`config.mk`:
```
export PLATFORM = ihp-sg13g2
export DESIGN_NAME = decoder_seq_flat
export DESIGN_NICKNAME = d
export VERILOG_FILES = /design/src/rtl/decoder_seq_if.sv /design/src/rtl/decoder_seq.sv /design/src/flat_wrapper.sv
export SDC_FILE = /design/constraint.sdc
export NUM_CORES = 1
export LEC_CHECK = 0
export ABC_AREA = 0
export BUFFER_PORTS_ARGS = -buffer_cell sg13g2_buf_2
export CORE_MARGIN = 22
export CORE_UTILIZATION = 30
export DETAILED_ROUTE_END_ITERATION = 12
export PLACE_DENSITY_LB_ADDON = 0.12
export SETUP_SLACK_MARGIN = 0.4
export SYNTH_ARGS = -nofsm -noshare
export SYNTH_HDL_FRONTEND = slang
export SYNTH_SLANG_ARGS = --single-unit
```
`constraint.sdc`:
```
create_clock -name clk -period 2.1 [get_ports clk]
set_input_delay 0.105 -clock clk [delete_from_list [all_inputs] [get_ports clk]]
set_output_delay 0.105 -clock clk [all_outputs]
set_load 0.02 [all_outputs]
```
`src/rtl/decoder_seq_if.sv`:
```
// Command/status bundle for decoder_seq: select handshake in, one-hot bank and status out.
interface decoder_seq_if #(
  parameter int unsigned SEL_W = 2
) ();
  localparam int unsigned OUT_W = 2 ** SEL_W;

  logic             enable;
  logic [1:0]       mode;
  logic [SEL_W-1:0] sel;
  logic             cmd_valid;
  logic             cmd_ready;
  logic [OUT_W-1:0] y;
  logic [SEL_W-1:0] cur_sel;
  logic             active;
  logic             done;

  modport master (
    output enable, mode, sel, cmd_valid,
    input  cmd_ready, y, cur_sel, active, done
  );

  modport slave (
    input  enable, mode, sel, cmd_valid,
    output cmd_ready, y, cur_sel, active, done
  );
endinterface

```
`src/rtl/decoder_seq.sv`:
```
// Registered 1-of-2^SEL_W decoder with level, timed-pulse and auto-scan modes.
module decoder_seq #(
  parameter int unsigned SEL_W      = 2,
  parameter int unsigned PULSE_LEN  = 4,
  parameter int unsigned SCAN_DWELL = 8
) (
  input logic          clk,
  input logic          rst_n,
  decoder_seq_if.slave bus
);
  localparam int unsigned      OUT_W     = 2 ** SEL_W;
  localparam logic [OUT_W-1:0] OneHot0   = OUT_W'(1);
  localparam logic [7:0]       PulseLen  = 8'(PULSE_LEN);
  localparam logic [7:0]       ScanDwell = 8'(SCAN_DWELL);
  localparam logic [7:0]       ScanCount = 8'(OUT_W);

  localparam logic [1:0] ModeLevel = 2'b00;
  localparam logic [1:0] ModePulse = 2'b01;
  localparam logic [1:0] ModeScan  = 2'b10;

  typedef enum logic [1:0] {StIdle, StLevel, StPulse, StScan} state_e;

  state_e           state_q, state_d;
  logic [OUT_W-1:0] y_q, y_d;
  logic [SEL_W-1:0] cur_sel_q, cur_sel_d;
  logic [SEL_W-1:0] next_idx;
  logic             done_q, done_d;
  logic [7:0]       cnt_q, cnt_d;
  logic [7:0]       visit_q, visit_d;
  logic             accept;

  assign bus.cmd_ready = bus.enable & ((state_q == StIdle) | (state_q == StLevel));
  assign accept        = bus.cmd_valid & bus.cmd_ready;
  // Index arithmetic is SEL_W wide, so the scan wraps mod OUT_W for free.
  assign next_idx      = cur_sel_q + SEL_W'(1);

  always_comb begin
    state_d   = state_q;
    y_d       = y_q;
    cur_sel_d = cur_sel_q;
    done_d    = 1'b0;
    cnt_d     = cnt_q;
    visit_d   = visit_q;

    if (!bus.enable) begin
      state_d = StIdle;
      y_d     = '0;
      cnt_d   = 8'd0;
      visit_d = 8'd0;
    end else if (accept) begin
      unique case (bus.mode)
        ModeLevel: begin
          state_d   = StLevel;
          y_d       = OneHot0 << bus.sel;
          cur_sel_d = bus.sel;
          cnt_d     = 8'd0;
          visit_d   = 8'd0;
        end
        ModePulse: begin
          state_d   = StPulse;
          y_d       = OneHot0 << bus.sel;
          cur_sel_d = bus.sel;
          cnt_d     = 8'd1;
          visit_d   = 8'd0;
        end
        ModeScan: begin
          state_d   = StScan;
          y_d       = OneHot0 << bus.sel;
          cur_sel_d = bus.sel;
          cnt_d     = 8'd1;
          visit_d   = 8'd1;
        end
        default: begin
          state_d = StIdle;
          y_d     = '0;
          cnt_d   = 8'd0;
          visit_d = 8'd0;
        end
      endcase
    end else begin
      unique case (state_q)
        StPulse: begin
          if (cnt_q == PulseLen) begin
            state_d = StIdle;
            y_d     = '0;
            done_d  = 1'b1;
            cnt_d   = 8'd0;
          end else begin
            cnt_d = cnt_q + 8'd1;
          end
        end
        StScan: begin
          if (cnt_q != ScanDwell) begin
            cnt_d = cnt_q + 8'd1;
          end else if (visit_q == ScanCount) begin
            state_d = StIdle;
            y_d     = '0;
            done_d  = 1'b1;
            cnt_d   = 8'd0;
            visit_d = 8'd0;
          end else begin
            cur_sel_d = next_idx;
            y_d       = OneHot0 << next_idx;
            cnt_d     = 8'd1;
            visit_d   = visit_q + 8'd1;
          end
        end
        default: ;
      endcase
    end
  end

  always_ff @(posedge clk or negedge rst_n) begin
    if (!rst_n) begin
      state_q   <= StIdle;
      y_q       <= '0;
      cur_sel_q <= '0;
      done_q    <= 1'b0;
      cnt_q     <= 8'd0;
      visit_q   <= 8'd0;
    end else begin
      state_q   <= state_d;
      y_q       <= y_d;
      cur_sel_q <= cur_sel_d;
      done_q    <= done_d;
      cnt_q     <= cnt_d;
      visit_q   <= visit_d;
    end
  end

  assign bus.y       = y_q;
  assign bus.cur_sel = cur_sel_q;
  assign bus.active  = |y_q;
  assign bus.done    = done_q;
endmodule

```
`src/flat_wrapper.sv`:
```
// flat-port wrapper written by rule: the top's interface ports become plain ports
module decoder_seq_flat 
#(
  parameter int unsigned SEL_W      = 2,
  parameter int unsigned PULSE_LEN  = 4,
  parameter int unsigned SCAN_DWELL = 8
)
  (clk, rst_n, bus_enable, bus_mode, bus_sel, bus_cmd_valid, bus_cmd_ready, bus_y, bus_cur_sel, bus_active, bus_done);
  decoder_seq_if #(.SEL_W(SEL_W)) bus_i ();
  input logic clk;
  input logic rst_n;
  input wire logic [$bits(bus_i.enable)-1:0] bus_enable;
  input wire logic [$bits(bus_i.mode)-1:0] bus_mode;
  input wire logic [$bits(bus_i.sel)-1:0] bus_sel;
  input wire logic [$bits(bus_i.cmd_valid)-1:0] bus_cmd_valid;
  output wire logic [$bits(bus_i.cmd_ready)-1:0] bus_cmd_ready;
  output wire logic [$bits(bus_i.y)-1:0] bus_y;
  output wire logic [$bits(bus_i.cur_sel)-1:0] bus_cur_sel;
  output wire logic [$bits(bus_i.active)-1:0] bus_active;
  output wire logic [$bits(bus_i.done)-1:0] bus_done;
  assign bus_i.enable = bus_enable;
  assign bus_i.mode = bus_mode;
  assign bus_i.sel = bus_sel;
  assign bus_i.cmd_valid = bus_cmd_valid;
  assign bus_cmd_ready = bus_i.cmd_ready;
  assign bus_y = bus_i.y;
  assign bus_cur_sel = bus_i.cur_sel;
  assign bus_active = bus_i.active;
  assign bus_done = bus_i.done;
  decoder_seq #(.SEL_W(SEL_W), .PULSE_LEN(PULSE_LEN), .SCAN_DWELL(SCAN_DWELL)) u_core (.clk(clk), .rst_n(rst_n), .bus(bus_i));
endmodule
```
# == After elaboration in Yosys (flattened, before gate mapping) ==
# Index checks and enable logic that the tools add are counted.
# totals
memories,0
latchBits,0
ram_bits,0
register_bits,25
elab_cells,79
output_inout_bits,9
mem_bits_ro,0
in_bits,8
# classes
order_cmp,0
muxes,38
n_shift,2
multipliers,0
div,0
n_bitwise,3
add_sub_neg,3
n_reduce_logical,10
eq_ne,17
# op_table
op,count
$mux 8,9
$mux 4,6
$mux 2,10
$add 8x1->8 const B,2
$eq 8x3->1 const B,2
$pmux 8 s2,1
$mux 1,8
$ne 4x2->1 const B,2
$ne 8x4->1 const B,1
$pmux 4 s2,1
$shl 1x2->4 const A,2
$eq 2x2->1 const B,3
$pmux 2 s3,1
$reduce_and 5->1,1
$eq 2x1->1 const B,2
$logic_not 2->1,2
$ne 2x1->1 const B,2
$ne 4x1->1 const B,1
$ne 4x3->1 const B,1
$pmux 2 s2,1
$reduce_and 4->1,1
$reduce_or 4->1,1
$ne 3x1->1 const B,1
$ne 3x2->1 const B,1
other kinds (10),11

# == Depth between registers and ports, before layout ==
# Gate-level depths: netlist (run 1).
# logic_depth
depth_word,7
depth_mapped,7
mapped_depth_nobuf,5

# == Worst setup path after synthesis (run 1) ==
# Ideal clock, no wire load.
# synth_path
path_type,register to register
startpoint,register u_core.cnt_q[0]
endpoint,register u_core.cur_sel_q[0] (netlist: u_core.bus.cur_sel[0])
t_arrival_ps,1114
slack_ps,862
period_less_slack_ps,1238
stages_incl_launch_ff,6
n_path_buf,0
setup_time_ps,124
required_ps,1976
cell_sequence,dfrbpq_1 or4_1 nor4_2 nand4_1 mux2_1 o21ai_1
# synth_between
elab_chain_cells,3
# synth_rtl
item,line,source
start: declaration,decoder_seq.sv:28,"logic [7:0] cnt_q, cnt_d;"
start signal: assignment,decoder_seq.sv:126,cnt_q <= cnt_d;
$ne 8x4->1,decoder_seq.sv:93,if (cnt_q != ScanDwell) begin
$ne 2x1->1 (no source line),n/a,
$reduce_and 5->1 (no source line),n/a,
end signal: assignment,decoder_seq.sv:124,cur_sel_q <= cur_sel_d;
end: declaration,decoder_seq.sv:25,"logic [SEL_W-1:0] cur_sel_q, cur_sel_d;"
# Every way passes these cells.
# A chain may end at the register's enable or synchronous reset.

# == Worst setup path after layout (run 1) ==
# layout_path
startpoint,register u_core.cnt_q[0]
endpoint,register u_core.y_q[3] (netlist: u_core.bus.y[3])
# layout_between
elab_chain_cells,3
word_cells_on_any_way,5
classes_between,4 x eq/ne; 1 x reduce/logical
# layout_rtl
item,line,source
$ne 8x4->1 / $eq 8x3->1 (equally long branches),"decoder_seq.sv:93, decoder_seq.sv:83",
$ne 4x3->1 (no source line) / $ne 4x2->1 (equally long branches),n/a,
$reduce_and 3->1 (no source line) (*),n/a,
end signal: assignment,decoder_seq.sv:123,y_q <= y_d;
end: declaration,decoder_seq.sv:24,"logic [OUT_W-1:0] y_q, y_d;"
# Every way passes the cells marked *; elsewhere a longest branch is shown, timed or not.

==> impl_metrics.py, run 1 <==
metrics = {
    "outcome": {
        "status": "complete, no violations",
    },
    "sta": {
        "slew_headroom_pct": 84.4,
        "fmax_ghz": 0.666,
        "rsz0062_at_grt": "false",
        "report.final.slew_viol_count": 0,
        "period_minus_slack_ns": 1.50,
        "worst_clock_skew_ns": 0.00722,
        "fin_tns_setup_ns": 0,
        "worstMarginPinSlew_ns": 0.390,
        "setup_viol": 0,
        "hold_viol_final": 0,
        "drv_fanout": 0,
        "period_share_pct": 71.5,
    },
    "route": {
        "via_count": 1237,
        "ant_nets": 0,
        "wl_metal3_mm": 2.31,
        "viasPerCell": 6.28,
        "top_layer": "Metal4",
        "drt-total-wl_mm": 5.12,
        "drc": 0,
        "dr.pass1.iters": 4,
        "wl_metal2_mm": 2.74,
        "wl_per_cell_um": 26.0,
        "drt_iter0_markers": 30,
        "route.metal4.wl_um": 71,
    },
    "worst_setup_path": {
        "cp.required_ns": 2.18,
        "critPathMaxStageDelay_ns": 0.35,
        "cp-end-kind": "register",
        "worstRegToRegCells": 6,
        "cp_slowest_cell": "nor3_1",
        "path_max_fanout": 8,
        "crit_buf_inv": 1,
        "startpoint_type": "register",
        "cp_cell_sequence": "or4_1, nor3_1, a21oi_2, buf_1, a221oi_1, a21oi_1",
        "r2r_slack_ns": 0.60,
        "crit_type": "register to register",
        "r2r_end": "u_core.bus.y[3]$_DFFE_PN0P_",
        "r2r_start": "u_core.cnt_q[0]$_DFFE_PN0P_",
        "arrival_ns": 1.58,
        "critPathTopFamily": "simple AND/OR/NAND/NOR gates",
    },
    "die": {
        "fp.dieW_um": 137,
        "dieArea_um2": 18800,
        "core_area_um2": 8400,
        "pin_count": 17,
        "taps": 0,
        "start_util_pct": 30.8,
        "rows": 24,
        "die_h_um": 137,
    },
    "layout": {
        "fin_area_um2": 2860,
        "drive_above_1_share_pct": 11.7,
        "layout.nets": 204,
        "syn2layout_area_growth_pct": 10.4,
        "num_antenna_cells": 0,
    },
    "place": {
        "hpwl_mm": 3.94,
        "routabilityCongestion": 0.489,
        "placed_area_um2": 2770,
        "port_buffers": 16,
    },
    "logic_synthesis": {
        "synth_top_area_share_pct": 47.3,
        "synthesis.area_um2": 2590,
        "yosys.area_share.simple_pct": 29.2,
        "ys_types": 27,
        "synth_compound_area_share_pct": 11.7,
        "muxShareOfSynthArea_pct": 1.40,
        "synth_top_cell_by_area": "dfrbpq_1",
        "post-synth-top-count-cell": "dfrbpq_1",
        "syn_area_per_cell_um2": 15.4,
        "ys_top_cells_by_count": "dfrbpq_1, nor2_1, nand2_1",
        "ys.flop_type": "dfrbpq_1",
        "synth_comb_area_leader": "simple AND/OR/NAND/NOR gates",
        "yosys_register_bits": 25,
        "yosys_warnings": 1,
        "syn_nets": 176,
        "synth_area_leaders": "dfrbpq_1, nor2_1, xor2_1",
        "yosysSeqAreaShare_pct": 47.3,
        "postSynthCellCount": 168,
        "synth_xor_area_share_pct": 6.72,
    },
    "pwr": {
        "finalPower_uw": 1300,
        "p_per_area_nw_per_um2": 455,
        "irDropWorstVdd_mv": 3.08,
        "leakage_uw": 0.353,
    },
    "clocking": {
        "clockBufferDepth": 2,
        "cts_tree": "done",
        "cts.clk_slew.worst_paths_ns": 0.05,
        "holdBufCountCts": 0,
        "cts.htree.levels": 2,
        "clock_latency_ns": 0.20,
        "numCtsBuffers": 5,
        "root_buffer": "buf_4",
        "cts_setup_buffers": 0,
        "ctsResizeCount": 0,
        "numClockSinks": 25,
    },
    "worst_hold_path": {
        "hold_class": "input pin to asynchronous set/reset pin",
    },
    "job": {
        "max_cap_violations": 0,
    },
    "global_route": {
        "grt_pass1_wl_mm": 8.13,
        "grt_use_total_pct": 3.82,
        "grt-ovfl-total": 0,
        "grt_start_max_net_pins": 9,
        "antenna_found_initial": 0,
        "grt_pass1_vias": 1319,
    },
}
-- area by class of cell --
cell class                      count  area, um^2
Fill cell                         568        5540
Multi-Input combinational cell    127        1270
Sequential cell                    25        1220
Timing Repair Buffer               25         210
Clock buffer                        5        72.6
Inverter                           12        65.3
Clock inverter                      3        16.3
-- metrics by stage --
step	setup slack [ns]	instances	utilization [%]	hold slack, ns
global route	0.464	197	34.0	0.104
global placement	0.598	189	33.0	0.293
CTS	0.577	197	34.0	0.107
floorplan	0.862	168	-	0.202
finish	0.599	197	34.0	0.113
detailed placement	0.592	189	33.0	0.301
-- cell families (layout without fill, tap and decap cells) --
family	after synthesis	after routing
and+or+nand+nor	85	85
DFF	25	25
AOI/OAI and AO/OA	28	28
xor gates and xnor gates	12	12
buffers and inverters	16	45
muxes	2	2
-- sequential cells by signal, indices dropped and copies added, names as in the netlist --
name and flops:
u_core.state_q 2, u_core.visit_q 8, u_core.cnt_q 8, u_core.bus.cur_sel 2, u_core.bus.y 4, u_core.bus.done 1
-- cell usage in the layout, fill, tap and decap left out --
master,n
and2_1,4
o21ai_1,8
xnor2_1,1
a22oi_1,2
a21oi_1,9
a221oi_1,6
nor4_2,1
buf_2,16
nand3b_1,4
mux2_1,2
nand2b_1,2
dfrbpq_1,25
inv_1,15
xor2_1,11
nand2_1,15
buf_1,9
a21o_1,2
nor2_1,23
nor3_1,6
nand3_1,9
nor4_1,1
buf_4,5
nand4_1,7
nor2b_1,7
or2_1,3
or4_1,1
and3_1,2
a21oi_2,1
-- worst max-delay path by stage --
| stage | cells past startpoint | start | slack (ns) | endpoint |
|---|---|---|---|---|
| floorplan | 5 | u_core.cnt_q[0]$_DFFE_PN0P_ | 0.86 | u_core.bus.cur_sel[0]$_DFFE_PN0P_ |
| finish | 6 | u_core.cnt_q[0]$_DFFE_PN0P_ | 0.60 | u_core.bus.y[3]$_DFFE_PN0P_ |
| global placement | 5 | u_core.cnt_q[3]$_DFFE_PN0P_ | 0.60 | u_core.bus.cur_sel[1]$_DFFE_PN0P_ |
| global route | 6 | u_core.cnt_q[1]$_DFFE_PN0P_ | 0.46 | u_core.bus.y[3]$_DFFE_PN0P_ |
| detailed placement | 6 | u_core.cnt_q[0]$_DFFE_PN0P_ | 0.59 | u_core.bus.y[2]$_DFFE_PN0P_ |
| CTS | 6 | u_core.cnt_q[3]$_DFFE_PN0P_ | 0.58 | u_core.bus.cur_sel[0]$_DFFE_PN0P_ |
-- layer usage --
layer   vias to the layer above  track usage (%)
Metal1                      657                -
Metal2                      567             9.53
Metal3                       13             6.14
Metal4                        0                0
Metal5                        -                0
-- where the power goes --
part / total [uW] / switching, uW / internal (uW)
Sequential: 794 / 52.2 / 741
Combinational: 303 / 182 / 121
Clock: 204 / 111 / 92.5
Total: 1300 / 345 / 955
(Power assumes the default switching activity.)
==> inputs of run 2 (changes only) <==
clock period = 1.3 ns   (was 2.1 ns; I/O delays follow)
==> run 2 against run 1 <==
  * First-iteration DRC count rose by 110%
  * Via count rose by 9.6%
  * Clock power rose by 62%
  * Power rose by 76%
  * Design area rose by 12%
  * Clock skew fell by 0.0032 ns
  * Sequential power rose by 60%
  * Maximum frequency rose by 29%
  * Wire length rose by 9.5%
  * Clock-buffer cell count did not move
  * Sequential cell count did not move
  * Cell count rose by 13%
  * Critical endpoint is now u_core.bus.y[1]$_DFFE_PN0P_
  * Largest power group unchanged
==> impl_metrics.py, run 2 (synthesis gave the netlist of run 1 again) <==
metrics = {
    "outcome": {
        "status": "complete, no violations",
    },
    "sta": {
        "fmax_ghz": 0.862,
        "setup_slack_ns": 0.140,
        "report.final.slew_viol_count": 0,
        "period_share_pct": 89.2,
        "rsz0062_at_grt": "true",
        "slew_headroom_pct": 89.6,
        "drv_fanout": 0,
        "hold_viol_final": 0,
        "period_minus_slack_ns": 1.16,
        "setup_viol": 0,
        "worstMarginPinSlew_ns": 0.260,
        "fin_tns_setup_ns": 0,
        "worst_clock_skew_ns": 0.00398,
    },
    "clocking": {
        "clock_latency_ns": 0.20,
        "cts.htree.levels": 2,
        "numCtsBuffers": 5,
        "clockBufferDepth": 2,
        "cts.clk_slew.worst_paths_ns": 0.05,
        "numClockSinks": 25,
        "cts_tree": "done",
        "root_buffer": "buf_4",
    },
    "die": {
        "core_area_um2": 8400,
        "dieArea_um2": 18800,
        "fp.dieW_um": 137,
        "die_h_um": 137,
        "rows": 24,
        "start_util_pct": 30.8,
        "pin_count": 17,
        "taps": 0,
    },
    "worst_setup_path": {
        "critPathTopFamily": "simple AND/OR/NAND/NOR gates",
        "crit_type": "register to register",
        "r2r_start": "u_core.cnt_q[0]$_DFFE_PN0P_",
        "r2r_slack_ns": 0.14,
        "worstRegToRegCells": 7,
        "cp-end-kind": "register",
        "r2r_end": "u_core.bus.y[1]$_DFFE_PN0P_",
        "critPathMaxStageDelay_ns": 0.24,
        "cp.required_ns": 1.38,
        "path_max_fanout": 7,
        "cp_slowest_cell": "or4_1",
        "path_common_cell": "a21oi_2",
        "startpoint_type": "register",
        "cp_cell_sequence": "or4_1, buf_1, nor3_2, buf_2, a21oi_2, a221oi_1, a21oi_2",
        "arrival_ns": 1.24,
        "crit_buf_inv": 2,
    },
    "global_route": {
        "grt_start_max_net_pins": 9,
        "antenna_found_initial": 0,
        "grt_use_total_pct": 4.26,
        "grt_pass1_vias": 1408,
        "grt_pass1_wl_mm": 8.99,
        "grt-ovfl-total": 0,
    },
    "job": {
        "max_cap_violations": 0,
    },
    "route": {
        "wl_metal3_mm": 2.38,
        "viasPerCell": 6.11,
        "route.metal4.wl_um": 116,
        "ant_nets": 0,
        "drt_iter0_markers": 62,
        "wl_per_cell_um": 25.2,
        "dr.pass1.iters": 4,
        "drc": 0,
        "drt-total-wl_mm": 5.60,
        "wl_metal2_mm": 3.11,
        "via_count": 1356,
    },
    "pwr": {
        "p_per_area_nw_per_um2": 714,
        "leakage_uw": 0.338,
        "finalPower_uw": 2290,
        "irDropWorstVdd_mv": 4.15,
    },
    "place": {
        "port_buffers": 16,
        "hpwl_mm": 3.94,
        "pre_cts_ws_ns": 0.0726,
        "routabilityCongestion": 0.497,
        "dp.cells": 194,
    },
    "layout": {
        "layout_common_cells": "buf_1, buf_2, nor2_1",
        "final_util_pct": 38.1,
        "fillers": 546,
        "final_cells": 222,
        "num_antenna_cells": 0,
        "regArea_um2": 1240,
        "final_common_cell": "buf_1",
        "layout.nets": 229,
        "syn2layout_area_growth_pct": 23.7,
        "multi_input_area_um2": 1340,
        "drive_above_1_share_pct": 24.8,
    },
    "worst_hold_path": {
        "hold_class": "input pin to register",
        "whs_path_depth": 3,
        "whs_endpoint": "u_core.cnt_q[2]$_DFFE_PN0P_",
        "hp-start": "bus_enable",
    },
}
## run 2: stage by stage
step           instance area, um^2  hold WS, ns
2_1_floorplan                 2620        0.162
3_3_place_gp                  2830        0.267
3_5_place_dp                  2830        0.286
4_1_cts                       3150       0.0649
5_1_grt                       3210       0.0747
6_report                      3210       0.0773
## run 2: where the power goes
group          internal (uW)  switching, uW
registers               1200           62.5
clock network            149            181
logic                    316            377
total                   1670            621
## run 2: final cells by class
type	instances	area share [%]
multi-input cells	127	41.9
inverters	12	2.04
repair buffers	50	14.7
flip-flops and latches	25	38.5
clock buffers	5	2.26
clock inverters	3	0.509
## run 2: how the worst max path moves through the flow
stage,start,to,slack (ns),depth (start not counted)
2_1_floorplan,u_core.cnt_q[3]$_DFFE_PN0P_,u_core.bus.cur_sel[0]$_DFFE_PN0P_,0.11,5
3_3_place_gp,u_core.cnt_q[1]$_DFFE_PN0P_,u_core.visit_q[4]$_DFFE_PN0P_,0.11,6
5_1_grt,u_core.cnt_q[0]$_DFFE_PN0P_,u_core.bus.y[1]$_DFFE_PN0P_,0.08,7
6_report,u_core.cnt_q[0]$_DFFE_PN0P_,u_core.bus.y[1]$_DFFE_PN0P_,0.14,7
4_1_cts,u_core.cnt_q[5]$_DFFE_PN0P_,u_core.visit_q[4]$_DFFE_PN0P_,0.15,6
3_5_place_dp,u_core.cnt_q[1]$_DFFE_PN0P_,u_core.visit_q[4]$_DFFE_PN0P_,0.07,6
## run 2: worst min-delay path, delay by kind of cell
family                 cells  cell delay, ns
buffers and inverters      2            0.14
and+or+nand+nor            1            0.04
## run 2: per-layer routing
metal	part of all wire, %	vias to the layer above	GRT usage (%)
Metal1	-	708	-
Metal2	56	621	10.9
Metal3	42	27	6.70
Metal4	2.1	0	0
Metal5	0	-	0
## run 2: repair_timing
item / in CTS / in global routing
setup buffers: 16 / 4
hold buffers: 0 / 0
setup endpoints to repair: 25 / 25
pin swaps: 19 / 8
gates resized for setup: 20 / 6
==> inputs of run 3 (changes only) <==
ABC_CLOCK_PERIOD_IN_PS = 1250   (was unset)
clock period = 1.25 ns   (was 1.3 ns; I/O delays follow)
==> run 3 against run 2 <==
  * Power increased by 2.1%
  * Clock power rose by 3%
  * Cell count rose by 6.3%
  * Largest cell class unchanged
  * Highest routed layer unchanged
==> impl_metrics.py, run 3 (synthesis gave the netlist of run 1 again) <==
metrics = {
    "outcome": {
        "status": "complete, no violations",
    },
    "place": {
        "hpwl_mm": 3.89,
        "routabilityCongestion": 0.498,
        "pre_cts_ws_ns": 0.0558,
        "port_buffers": 16,
    },
    "die": {
        "pin_count": 17,
        "taps": 0,
        "start_util_pct": 30.8,
        "rows": 24,
        "core_area_um2": 8400,
        "dieArea_um2": 18800,
        "fp.dieW_um": 137,
        "die_h_um": 137,
    },
    "worst_setup_path": {
        "worstRegToRegCells": 7,
        "path_common_cell": "buf_1",
        "cp_slowest_cell": "or4_1",
        "cp.required_ns": 1.34,
        "crit_buf_inv": 3,
        "startpoint_type": "register",
        "cp.depth": 7,
        "r2r_end": "u_core.cnt_q[0]$_DFFE_PN0P_",
        "startpoint": "u_core.cnt_q[0]$_DFFE_PN0P_",
        "path_max_fanout": 3,
        "critPathMaxStageDelay_ns": 0.26,
        "cp-end-kind": "register",
        "crit_path_end": "u_core.cnt_q[0]$_DFFE_PN0P_",
        "r2r_start": "u_core.cnt_q[0]$_DFFE_PN0P_",
        "crit_type": "register to register",
        "arrival_ns": 1.24,
        "critPathTopFamily": "simple AND/OR/NAND/NOR gates",
        "r2r_slack_ns": 0.1,
        "cp_cell_sequence": "or4_1, nor4_2, buf_1, buf_1, buf_1, a221oi_1, a21o_1",
    },
    "route": {
        "dr.pass1.iters": 4,
        "drt_iter0_markers": 48,
        "wl_per_cell_um": 22.7,
        "route.metal4.wl_um": 157,
        "via_count": 1397,
        "ant_nets": 0,
        "drt-total-wl_mm": 5.35,
        "wl_metal2_mm": 2.88,
        "wl_metal3_mm": 2.31,
        "drc": 0,
        "viasPerCell": 5.92,
    },
    "sta": {
        "hold_viol_final": 0,
        "period_minus_slack_ns": 1.15,
        "period_share_pct": 92.2,
        "fmax_ghz": 0.868,
        "setup_slack_ns": 0.0973,
        "drv_fanout": 0,
        "fin_tns_setup_ns": 0,
        "rsz0062_at_grt": "true",
        "report.final.slew_viol_count": 0,
        "worst_clock_skew_ns": 0.00153,
        "setup_viol": 0,
        "slew_headroom_pct": 89.7,
        "worstMarginPinSlew_ns": 0.259,
    },
    "global_route": {
        "grt_use_metal2_pct": 9.21,
        "antenna_found_initial": 0,
        "grt-ovfl-total": 0,
        "grt_start_max_net_pins": 9,
        "use_metal3_pct": 6.18,
        "grt_use_total_pct": 3.78,
        "grt_pass1_wl_mm": 8.08,
        "grtUsagemetal4_pct": 0.0982,
        "top_usage_layer": "Metal2",
        "grt_pass1_vias": 1347,
    },
    "pwr": {
        "leakage_uw": 0.331,
        "irDropWorstVdd_mv": 3.02,
        "p_per_area_nw_per_um2": 717,
    },
    "clocking": {
        "clock_latency_ns": 0.20,
        "numCtsBuffers": 5,
        "numClockSinks": 25,
        "root_buffer": "buf_4",
        "clockBufferDepth": 2,
        "cts.htree.levels": 2,
        "cts.clk_slew.worst_paths_ns": 0.05,
        "cts_tree": "done",
    },
    "layout": {
        "drive_above_1_share_pct": 22.5,
        "num_antenna_cells": 0,
        "syn2layout_area_growth_pct": 25.8,
        "layout.nets": 243,
        "final_common_cell": "buf_1",
        "layout_common_cells": "buf_1, buf_2, nor2_1",
    },
    "worst_hold_path": {
        "hp-start": "bus_sel[0]",
        "hold_class": "input pin to register",
    },
    "job": {
        "max_cap_violations": 0,
    },
}
## run 3: cell count changes in the layout (fill, tap and decap cells not counted), sizes merged
cell and change:
buf +14
## run 3: area by class of cell
| type | count | area, um^2 |
|---|---|---|
| Inverter | 12 | 65.3 |
| Clock buffer | 5 | 72.6 |
| Clock inverter | 3 | 16.3 |
| Sequential cell | 25 | 1240 |
| Timing Repair Buffer | 64 | 533 |
| Fill cell | 555 | 5140 |
| Multi-Input combinational cell | 127 | 1340 |
## run 3: worst min path at each step
stage          slack (ns)                                 to  cells after the start
6_report             0.09  u_core.bus.cur_sel[0]$_DFFE_PN0P_                      3
5_1_grt              0.07  u_core.bus.cur_sel[0]$_DFFE_PN0P_                      3
4_1_cts              0.07  u_core.bus.cur_sel[0]$_DFFE_PN0P_                      3
3_5_place_dp         0.29  u_core.bus.cur_sel[0]$_DFFE_PN0P_                      3
3_3_place_gp         0.27  u_core.bus.cur_sel[0]$_DFFE_PN0P_                      3
2_1_floorplan        0.16  u_core.bus.cur_sel[0]$_DFFE_PN0P_                      0
## run 3: per-layer routing
metal   share of wire, %  vias to the layer above
Metal2                54                      626
Metal1                 -                      739
Metal3                43                       32
Metal5                 0                        -
Metal4               2.9                        0
## run 3: timing repair
action | in CTS | in global routing
setup buffers | 17 | 10
resized for setup | 10 | 13
endpoints found under the setup margin | 25 | 25
hold buffers | 0 | 0
pin swaps | 10 | 6
## run 3: worst register-to-register path, stage delays in order, from the launching register on
cell	delay, ns
dfrbpq_2	0.19
or4_1	0.26
nor4_2	0.15
buf_1	0.11
buf_1	0.07
buf_1	0.07
a221oi_1	0.07
a21o_1	0.13
## run 3: power breakdown
group,switching [uW],total [uW],internal [uW]
combinational,370,676,307
clock,185,340,155
sequential,67.5,1320,1250
total,622,2340,1720
## run 3: through the flow
stage               utilization (%)  cell area, um^2  instances  power (uW)  hold slack, ns
floorplan                         -             2620        168        1680           0.160
global placement               34.3             2880        201        1900           0.268
detailed placement             34.3             2880        201        1900           0.291
CTS                            37.3             3130        226        2300          0.0700
global route                   38.8             3260        236        2470          0.0747
finish                         38.8             3260        236        2340          0.0853
